**config.mk**
```make
export PLATFORM = asap7
export DESIGN_NAME = oam_dma_ctrl
export DESIGN_NICKNAME = d
export VERILOG_FILES = /design/src/rtl/nes_mem_pkg.sv /design/src/rtl/oam_dma_ctrl.sv
export SDC_FILE = /design/constraint.sdc
export NUM_CORES = 1
export LEC_CHECK = 0
export BUFFER_PORTS_ARGS = -buffer_cell BUFx3_ASAP7_75t_R
export CORE_MARGIN = 2
export CORE_UTILIZATION = 49
export CORNER = BC
export CTS_BUF_LIST = BUFx4_ASAP7_75t_R BUFx8_ASAP7_75t_R
export CTS_CLUSTER_DIAMETER = 10
export CTS_CLUSTER_SIZE = 28
export DETAILED_ROUTE_END_ITERATION = 16
export GPL_ROUTABILITY_DRIVEN = 0
export MAX_ROUTING_LAYER = M5
export PLACE_DENSITY = 0.8
export SLEW_MARGIN = 20
export SYNTH_ARGS = -nofsm -noshare
export SYNTH_HDL_FRONTEND = slang
export SYNTH_SLANG_ARGS = --single-unit
```
**constraint.sdc**
```tcl
# times in ps, capacitances in fF
create_clock -name clk -period 200 [get_ports clk]
set_clock_uncertainty 5 [all_clocks]
set_input_delay 40 -clock clk [delete_from_list [all_inputs] [get_ports clk]]
set_output_delay 40 -clock clk [all_outputs]
set_load 1 [all_outputs]
```
**src/rtl/nes_mem_pkg.sv**
```systemverilog
// Shared NES memory-map constants, OAM DMA state encoding and page helper.
package nes_mem_pkg;

    localparam logic [15:0] PPU_OAMADDR = 16'h2003;
    localparam logic [15:0] PPU_OAMDATA = 16'h2004;
    localparam logic [15:0] PPU_ADDR    = 16'h2006;
    localparam logic [15:0] PPU_DATA    = 16'h2007;
    localparam logic [15:0] OAM_DMA     = 16'h4014;

    typedef enum logic [2:0] {
        IDLE  = 3'd0,
        HALT  = 3'd1,
        ALIGN = 3'd2,
        READ  = 3'd3,
        WRITE = 3'd4,
        DONE  = 3'd5
    } dma_state_t;

    // Pages $20-$40 map onto PPU/APU registers rather than RAM.
    function automatic logic page_is_io(input logic [7:0] page);
        return (page >= 8'h20) && (page <= 8'h40);
    endfunction

endpackage

```
**src/rtl/oam_dma_ctrl.sv**
```systemverilog
// Sprite DMA initiator: snoops $4014 writes, halts the CPU and copies one page to OAMDATA.
// Optional macro OAM_DMA_PAGE_GUARD_EN rejects triggers that target I/O pages.
module oam_dma_ctrl
    import nes_mem_pkg::*;
#(
    parameter int unsigned  XFER_LEN      = 256,
    parameter logic [15:0]  OAMDATA_ADDR  = PPU_OAMDATA,
    parameter logic [15:0]  DMA_TRIG_ADDR = OAM_DMA
) (
    input  logic        clk,
    input  logic        rst,
    input  logic [15:0] cpu_addr_in,
    input  logic [7:0]  cpu_data_in,
    input  logic        cpu_write_en,
    input  logic [7:0]  mem_data_in,
    output logic        cpu_halt,
    output logic        dma_active,
    output logic [15:0] mem_addr,
    output logic [7:0]  mem_data_out,
    output logic        mem_write_en,
    output logic        mem_read_en,
    output logic        dma_done,
    output logic        dma_err
);

    localparam logic [7:0] LAST_IDX = 8'(XFER_LEN - 1);

    dma_state_t  r_state;
    dma_state_t  w_next_state;
    logic [7:0]  r_page;
    logic [7:0]  r_idx;
    logic [7:0]  w_next_page;
    logic [7:0]  w_next_idx;
    logic        r_parity;
    logic        w_trig;
    logic        w_accept;
    logic        r_cpu_halt;
    logic        r_dma_active;
    logic [15:0] r_mem_addr;
    logic        r_mem_write_en;
    logic        r_mem_read_en;
    logic        r_dma_done;

    assign w_trig = (r_state == IDLE) && cpu_write_en && (cpu_addr_in == DMA_TRIG_ADDR);

`ifdef OAM_DMA_PAGE_GUARD_EN
    logic w_reject;
    logic r_dma_err;

    assign w_reject = w_trig && page_is_io(cpu_data_in);
    assign w_accept = w_trig && !w_reject;

    always_ff @(posedge clk or negedge rst) begin
        if (!rst) r_dma_err <= 1'b0;
        else      r_dma_err <= w_reject;
    end

    assign dma_err = r_dma_err;
`else
    assign w_accept = w_trig;
    assign dma_err  = 1'b0;
`endif

    always_comb begin
        w_next_state = r_state;
        case (r_state)
            IDLE:    if (w_accept) w_next_state = HALT;
            // r_parity is this cycle's parity, so the next cycle is even when it is 1
            HALT:    w_next_state = r_parity ? READ : ALIGN;
            ALIGN:   w_next_state = READ;
            READ:    w_next_state = WRITE;
            WRITE:   w_next_state = (r_idx == LAST_IDX) ? DONE : READ;
            DONE:    w_next_state = IDLE;
            default: w_next_state = IDLE;
        endcase
    end

    always_comb begin
        w_next_page = r_page;
        w_next_idx  = r_idx;
        if (w_accept) begin
            w_next_page = cpu_data_in;
            w_next_idx  = '0;
        end else if (r_state == WRITE) begin
            w_next_idx = r_idx + 8'd1;
        end
    end

    always_ff @(posedge clk or negedge rst) begin
        if (!rst) begin
            r_state  <= IDLE;
            r_page   <= '0;
            r_idx    <= '0;
            r_parity <= 1'b0;
        end else begin
            r_state  <= w_next_state;
            r_page   <= w_next_page;
            r_idx    <= w_next_idx;
            r_parity <= ~r_parity;
        end
    end

    // Outputs are decoded from the next state so they are registered alongside it.
    always_ff @(posedge clk or negedge rst) begin
        if (!rst) begin
            r_cpu_halt     <= 1'b0;
            r_dma_active   <= 1'b0;
            r_mem_addr     <= '0;
            r_mem_write_en <= 1'b0;
            r_mem_read_en  <= 1'b0;
            r_dma_done     <= 1'b0;
        end else begin
            r_cpu_halt     <= w_next_state inside {HALT, ALIGN, READ, WRITE};
            r_dma_active   <= w_next_state inside {HALT, ALIGN, READ, WRITE};
            r_mem_read_en  <= (w_next_state == READ);
            r_mem_write_en <= (w_next_state == WRITE);
            r_dma_done     <= (w_next_state == DONE);
            if (w_next_state == READ)
                r_mem_addr <= {w_next_page, w_next_idx};
            else if (w_next_state == WRITE)
                r_mem_addr <= OAMDATA_ADDR;
            else
                r_mem_addr <= '0;
        end
    end

    assign cpu_halt     = r_cpu_halt;
    assign dma_active   = r_dma_active;
    assign mem_addr     = r_mem_addr;
    assign mem_write_en = r_mem_write_en;
    assign mem_read_en  = r_mem_read_en;
    assign dma_done     = r_dma_done;
    assign mem_data_out = (r_state == WRITE) ? mem_data_in : '0;

endmodule

```
==> metrics.md, run 1 <==
| Metric | Value |
|---|---|
| Number of endpoints with negative hold slack in the final report | `0` |
| Remaining antenna violation count after routing | `0` |
| Sequential-to-total area share from yosys stat | `55.06%` |
| Post-Layout Cell Count | `364` |
| Max-cap viol count | `0` |
| Peak ir drop on the vdd network | `about 0.0036 V` |
| Path category of the worst min-delay check | `primary input to flop` |
| Endpoint arrival time on the critical path | `164 ps` |
| Area of combinational cells with multiple inputs | `9.885 µm²` |
| CP Capture Type | `output port` |
| Detailed placement HPWL | `between 400 and 500 µm` |
| Core occupancy in the finished layout | `72.61%` |
| Die Span X | `roughly 11 µm` |
| Worst slew slack as a fraction of its limit | `69.40%` |
| DRT Pass-1 Iters | `4` |
| Share of post-route cells with drive strength above 1 | `47.74%` |
| ANT cells | `0` |
| Commonest cells after routing, fill and taps aside | `80 x BUFx3_ASAP7_75t_R, 40 x DFFASRHQNx1_ASAP7_75t_R, 40 x TIEHIx1_ASAP7_75t_R` |
| Total M4 wirelength after detailed routing | `approximately 54 µm` |
| Worst slack, placed | `-14.01 ps` |
| Violated checks | `negative setup slack` |
| Final Slew Violations | `0` |
| Syn Inst Count | `181` |
| Critical path startpoint category | `flop` |
| Setup WS post-layout | `-8.517 ps` |
| Average via count per standard cell | `~5.4` |
| Highest net fanout along the worst path | `5` |
| Synthesis-to-finish area growth | `42.19%` |
| Number of synthesis warnings | `1` |
| CTS clk-pin slew, worst paths | `17 ps` |
| Iter 0 DRT Violations | `24` |
| CTS buffer count | `5` |
| Starting density of the core | `51.07%` |
| # rows | `27` |
| Power density over the cells | `11970 nW/µm²` |
| Insertion delay of the later-clocked pin in the worst-skew pair | `42 ps` |
| Length of routed M3 wiring | `260 µm` |
| Netlist cell types | `29` |
| Global routing usage summed across all routing layers | `7.207%` |
| Most frequent cell on the critical path | `BUFx3_ASAP7_75t_R` |
| Prevailing post-synth register cell | `DFFASRHQNx1_ASAP7_75t_R` |
| Count of state elements after synthesis | `40` |
| DR WL/cell | `1.621 µm` |
| Transition time at the pin with the least slew margin | `97.91 ps` |
| Die Span Y | `11.50 µm` |
| Register cell area after layout | `between 15 and 20 µm²` |
| Highest clock rate | `roughly 4.8 GHz` |
| Worst setup path class | `flop to output port` |
| Fill cell count | `288` |
| CP Cell Sequence | `NAND2x1 -> NOR2x1 -> BUFx3 -> AND2x2 -> BUFx3` |
| Buffer type at the clock tree root | `BUFx4_ASAP7_75t_R` |
| Clock tree from TritonCTS | `built` |
| Data required, critical path | `about 160 ps` |
| Post-Route WL | `590 µm` |
| Clock sink count | `40` |
| Cells after DPL | `343` |
| Wire length of the first global-routing pass | `929 µm` |
| Core ar. | `between 50 and 60 µm²` |
| Total vias in the final route | `1960` |
| Post-Synthesis Cell Area | `roughly 28 µm²` |
| Maximum number of pins on one net before global-route repair | `41` |
| Most common library cell in the layout ignoring fill and taps | `BUFx3_ASAP7_75t_R` |
| Unrepaired setup endpoints after global routing | `true` |
| Total grt overflow | `0` |
| Synthesized area per cell | `~0.15 µm²` |
| Minimum clock period after layout | `208.5 ps` |
| Area enclosed by the die boundary | `~130 µm²` |
| Biggest cell delay along the critical path | `46 ps` |
| LEAKAGE | `26.52 nW` |
| Result of the run | `finished with violations` |
| Final net count | `344` |
| Via count of the first global-routing pass | `1859` |
| Final setup violating endpoints | `8` |
| CTS H-Tree Depth | `2` |
| Top Ports | `65` |
| DRC violation count after routing | `0` |
| Proportion of synthesized flip-flops having asynchronous set or reset | `between 90% and 100%` |
| Setup TNS | `-65.41 ps` |
| Slowest CP cell | `DFFASRHQNx1_ASAP7_75t_R` |
| Largest buffer count on any clock path | `2` |
| Quantity of I/O buffers inserted on ports | `63` |
| Crit share post-route | `104.3%` |
| M2 layer wirelength in the final routing | `between 200 and 250 µm` |
-- cells by family after synthesis --
group                  count (synthesis)  synth area share, %
AO/OA/AOI/OAI                         21                9.423
AND/OR/NAND/NOR                       68                22.87
XOR/XNOR                               5                2.912
flip-flops                            40                55.06
other                                  2               0.3176
buffers and inverters                 45                9.423
-- cell type report --
type | count | share of cell area, %
flip-flops and latches | 40 | 38.72
tie cells | 41 | 4.579
inverters | 38 | 4.319
clock buffers | 8 | 2.271
well taps | 54 | 4.021
repair buffers | 89 | 20.85
multi-input cells | 94 | 25.24
-- final timing paths --
path	startpoint	depth (start not counted)	end	slack (ps)
max in group asynchronous	rst	2	r_page[5]$_DFF_PN0_	153
min in group asynchronous	rst	2	mem_addr[1]$_DFF_PN0_	10
max reg2reg	r_state[1]$_DFF_PN0_	7	mem_addr[8]$_DFF_PN0_	2
max	r_state[0]$_DFF_PN0_	5	mem_data_out[7]	-9
min reg2reg	r_parity$_DFF_PN0_	0	r_parity$_DFF_PN0_	26
min	cpu_data_in[5]	2	r_page[5]$_DFF_PN0_	6
-- per-layer routing --
metal / vias up / GRT usage, % / part of all wire, %
M7: - / - / 0
M6: 0 / - / 0
M5: 0 / 2.867 / 6.3
M4: 30 / 2.078 / 9.2
M3: 103 / 10.23 / 44
M2: 1054 / 12.09 / 40
M1: 773 / - / -
-- report_power, final --
part	internal, mW	total (mW)	leakage [nW]	switching [mW]
combinational	0.0269	0.0495	21.1	0.0226
clock	0.106	0.197	0.685	0.0911
sequential	0.222	0.222	4.76	0.000000574
-- worst max-delay path, delay by kind of cell (launching register included) --
family                 cells  cell delay [ps]
flip-flops                 1               46
AND/OR/NAND/NOR            3               45
buffers and inverters      2               30
-- registers in the layout (all words and copies together) (netlist names) --
name / count
dma_done: 1
r_parity: 1
r_page: 8
mem_read_en: 1
mem_write_en: 1
r_idx: 8
mem_addr: 16
dma_active: 1
r_state: 3
-- metrics by stage --
stage	hold WS, ps	total power [mW]	area, µm²
2_1_floorplan	18.10	0.2425	29.25
3_3_place_gp	25.34	0.2735	36.74
3_5_place_dp	25.95	0.2738	36.74
4_1_cts	4.402	0.4707	38.51
5_1_grt	3.342	0.4843	39.16
6_report	5.738	0.4687	39.16
-- synth_stat cells (all sizes together) (2+ instances only) --
cell / instances / area share, %
DFFASRHQN: 40 / 55
NOR2: 6 / 1.9
OR4: 7 / 2.6
OR3: 4 / 1.3
INV: 38 / 6.1
AND2: 25 / 8.4
AO21: 2 / 0.64
XNOR2: 2 / 1.2
AND3: 6 / 1.9
XOR2: 3 / 1.7
OR2: 7 / 2.2
OAI22: 7 / 3.7
NAND2: 11 / 3.7
OA21: 8 / 3.0
OR5: 2 / 0.85
BUF: 7 / 3.3
-- repair_timing --
action	4_1_cts	5_1_grt
pin swaps	3	12
hold buffers	0	1
cloned	1	2
resized for setup	7	4
setup buffers	5	4
endpoints found under the setup margin	8	25
endpoints found under the hold margin	0	4
Power figures use the tool's default switching activity.
==> run 2, diff against run 1 <==
Settings changed: CORE_ASPECT_RATIO set to 1.2.
==> run 2 against run 1 <==
  * The flow still finishes with violations (negative setup slack)
  * Die area is 0.18% higher
  * First-iteration DRC count rose by 100%
  * Power shrank 5.3%
  * Critical endpoint is now mem_data_out[5]
  * Wire length fell by 5.8%
  * Largest cell class unchanged
  * Sequential share of layout area is 0.086 points lower
  * Via count fell by 1.5%
  * Maximum frequency shrank 3.6%
  * Critical path depth grew 1
  * Setup slack worse by 7.7 ps
==> metrics.md, run 2 (same netlist as run 1, synthesis figures left out) <==
| Metric | Value |
|---|---|
| Final Slew Violations | `0 (unchanged)` |
| Endpoint arrival time on the critical path | `171 ps (was 164 ps)` |
| Slowest CP cell | `DFFASRHQNx1_ASAP7_75t_R (unchanged)` |
| # rows | `29 (was 27)` |
| Core occupancy in the finished layout | `74.26% (was 72.61%)` |
| Fill cell count | `278 (was 288)` |
| Worst setup path class | `flop to output port (unchanged)` |
| Transition time at the pin with the least slew margin | `103.4 ps (was 97.91 ps)` |
| Data required, critical path | `155 ps (about the same)` |
| Quantity of I/O buffers inserted on ports | `63 (unchanged)` |
| CTS H-Tree Depth | `2 (unchanged)` |
| Power density over the cells | `11310 nW/µm² (was 11970 nW/µm²)` |
| Biggest cell delay along the critical path | `45 ps (was 46 ps)` |
| Share of post-route cells with drive strength above 1 | `47.74% (unchanged)` |
| Max-cap viol count | `0 (unchanged)` |
| Critical path startpoint category | `flop (unchanged)` |
| Number of endpoints with negative hold slack in the final report | `0 (unchanged)` |
| CP Capture Type | `output port (unchanged)` |
| Final setup violating endpoints | `24 (was 8)` |
| Clock sink count | `40 (unchanged)` |
| Highest net fanout along the worst path | `5 (unchanged)` |
| Insertion delay of the later-clocked pin in the worst-skew pair | `41 ps (was 42 ps)` |
| Commonest cells after routing, fill and taps aside | `80 x BUFx3_ASAP7_75t_R, 40 x DFFASRHQNx1_ASAP7_75t_R, 40 x TIEHIx1_ASAP7_75t_R (unchanged)` |
| Delay-heaviest family, CP | `flip-flops (unchanged)` |
| Global routing usage summed across all routing layers | `6.632% (was 7.207%)` |
| CTS clk-pin slew, worst paths | `18 ps (was 17 ps)` |
| Largest buffer count on any clock path | `2 (unchanged)` |
| Crit share post-route | `108.1% (was 104.3%)` |
| Total grt overflow | `0 (unchanged)` |
| Maximum number of pins on one net before global-route repair | `41 (unchanged)` |
| Register cell area after layout | `15.16 µm² (unchanged)` |
| Final net count | `344 (unchanged)` |
| Worst slack, placed | `-13.31 ps (was -14.01 ps)` |
| Beginning of the worst register-to-register path | `r_state[1]$_DFF_PN0_ (unchanged)` |
| Wire length of the first global-routing pass | `884 µm (was 929 µm)` |
| Total vias in the final route | `1931 (was 1960)` |
| Setup WS post-layout | `-16.23 ps (was -8.517 ps)` |
| Most common library cell in the layout ignoring fill and taps | `BUFx3_ASAP7_75t_R (unchanged)` |
| Total Power | `0.4440 mW (was 0.4687 mW)` |
| Die Span Y | `12.21 µm (was 11.50 µm)` |
| Most frequent cell on the critical path | `BUFx3_ASAP7_75t_R (unchanged)` |
| ANT cells | `0 (unchanged)` |
| Synthesis-to-finish area growth | `42.51% (was 42.19%)` |
| Starting density of the core | `52.11% (was 51.07%)` |
| CP Cell Sequence | `NAND2x1 -> BUFx3 -> NOR2x2 -> BUFx6f -> AND2x2 -> BUFx3 (was NAND2x1 -> NOR2x1 -> BUFx3 -> AND2x2 -> BUFx3)` |
| Highest clock rate | `4.625 GHz (was 4.796 GHz)` |
| Buffer type at the clock tree root | `BUFx4_ASAP7_75t_R (unchanged)` |
| Buffers and inverters on the worst path | `3 (was 2)` |
| Post-Route WL | `556 µm (was 590 µm)` |
| Area of combinational cells with multiple inputs | `9.929 µm² (was 9.885 µm²)` |
| DRT Pass-1 Iters | `4 (unchanged)` |
| Max FFs per register | `16 (unchanged)` |
| Top Ports | `65 (unchanged)` |
| Die Span X | `10.84 µm (was 11.50 µm)` |
| LEAKAGE | `26.53 nW (was 26.52 nW)` |
| Clock tree from TritonCTS | `built (unchanged)` |
| Iter 0 DRT Violations | `49 (was 24)` |
| Detailed placement HPWL | `442 µm (was 460.1 µm)` |
| Area enclosed by the die boundary | `132.4 µm² (was 132.2 µm²)` |
| Core ar. | `52.85 µm² (was 53.93 µm²)` |
| Minimum clock period after layout | `216.2 ps (was 208.5 ps)` |
| Via count of the first global-routing pass | `1799 (was 1859)` |
| Worst slew slack as a fraction of its limit | `67.69% (was 69.40%)` |
| Path category of the worst min-delay check | `primary input to flop (unchanged)` |
| Average via count per standard cell | `5.247 (was 5.385)` |
| Hold wc startpoint | `cpu_data_in[5] (unchanged)` |
| Violated checks | `negative setup slack (unchanged)` |
| Result of the run | `finished with violations (unchanged)` |
| DRC violation count after routing | `0 (unchanged)` |
| Critical path startpoint | `r_state[0]$_DFF_PN0_ (unchanged)` |
| Unrepaired setup endpoints after global routing | `true (unchanged)` |
| Remaining antenna violation count after routing | `0 (unchanged)` |
| DR WL/cell | `1.511 µm (was 1.621 µm)` |
| CTS buffer count | `5 (unchanged)` |
| Peak ir drop on the vdd network | `0.003763 V (was 0.003560 V)` |
==> run 2: cell count changes in the layout (fill, tap and decap cells not counted), sizes merged <==
cell / before / now
INV: 38 / 40
BUF: 97 / 95
==> run 2: cell type report <==
cell class | count | share of cell area (%)
clock inverter | 2 | 0.3343
tap | 58 | 4.309
timing repair buffer | 89 | 20.99
multi-input combinational | 94 | 25.30
tie | 41 | 4.569
inverter | 38 | 4.309
sequential | 40 | 38.63
clock buffer | 6 | 1.560
==> run 2: path summary, 6_finish.rpt <==
check	slack [ps]	cells past startpoint	to
min in group asynchronous	7	2	r_page[0]$_DFF_PN0_
setup / recovery	-16	6	mem_data_out[5]
setup reg to reg	-8	8	mem_addr[3]$_DFF_PN0_
hold / removal	6	2	r_page[5]$_DFF_PN0_
max in group asynchronous	150	2	mem_addr[7]$_DFF_PN0_
hold reg to reg	27	0	r_parity$_DFF_PN0_
==> run 2: through the flow <==
stage / instance area [µm²] / std cells / hold WS (ps) / TNS [ps]
after global routing: 39.25 / 368 / 3.449 / -329.7
after CTS: 38.68 / 362 / 3.307 / -132.6
final: 39.25 / 368 / 5.700 / -178.3
after global placement: 36.97 / 349 / 25.57 / -197.5
after detailed placement: 36.97 / 349 / 27.03 / -214.1
after floorplan: 29.25 / 220 / 18.10 / 0
==> run 2: report_power, final <==
part	internal, mW	switching, mW	total, mW
Sequential	0.222	0.000000583	0.222
Clock	0.0760	0.0966	0.173
Combinational	0.0269	0.0223	0.0493
Total	0.325	0.119	0.444
==> run 2: per-layer routing <==
layer  track usage [%]  vias up  wire length (µm)
M1                   -      773                 -
M2               11.56     1005               228
M3               9.476      129               246
M4               2.215       24                56
M5               1.693        0                23
M6                   -        0                 0
M7                   -        -                 0
==> run 2: repair_timing <==
item                                    4_1_cts  5_1_grt
endpoints found under the setup margin        8       23
setup buffers                                 4        4
pin swaps                                     2        7
endpoints found under the hold margin         0        2
hold buffers                                  0        1
resized for setup                            10        3
gates cloned                                  1        1
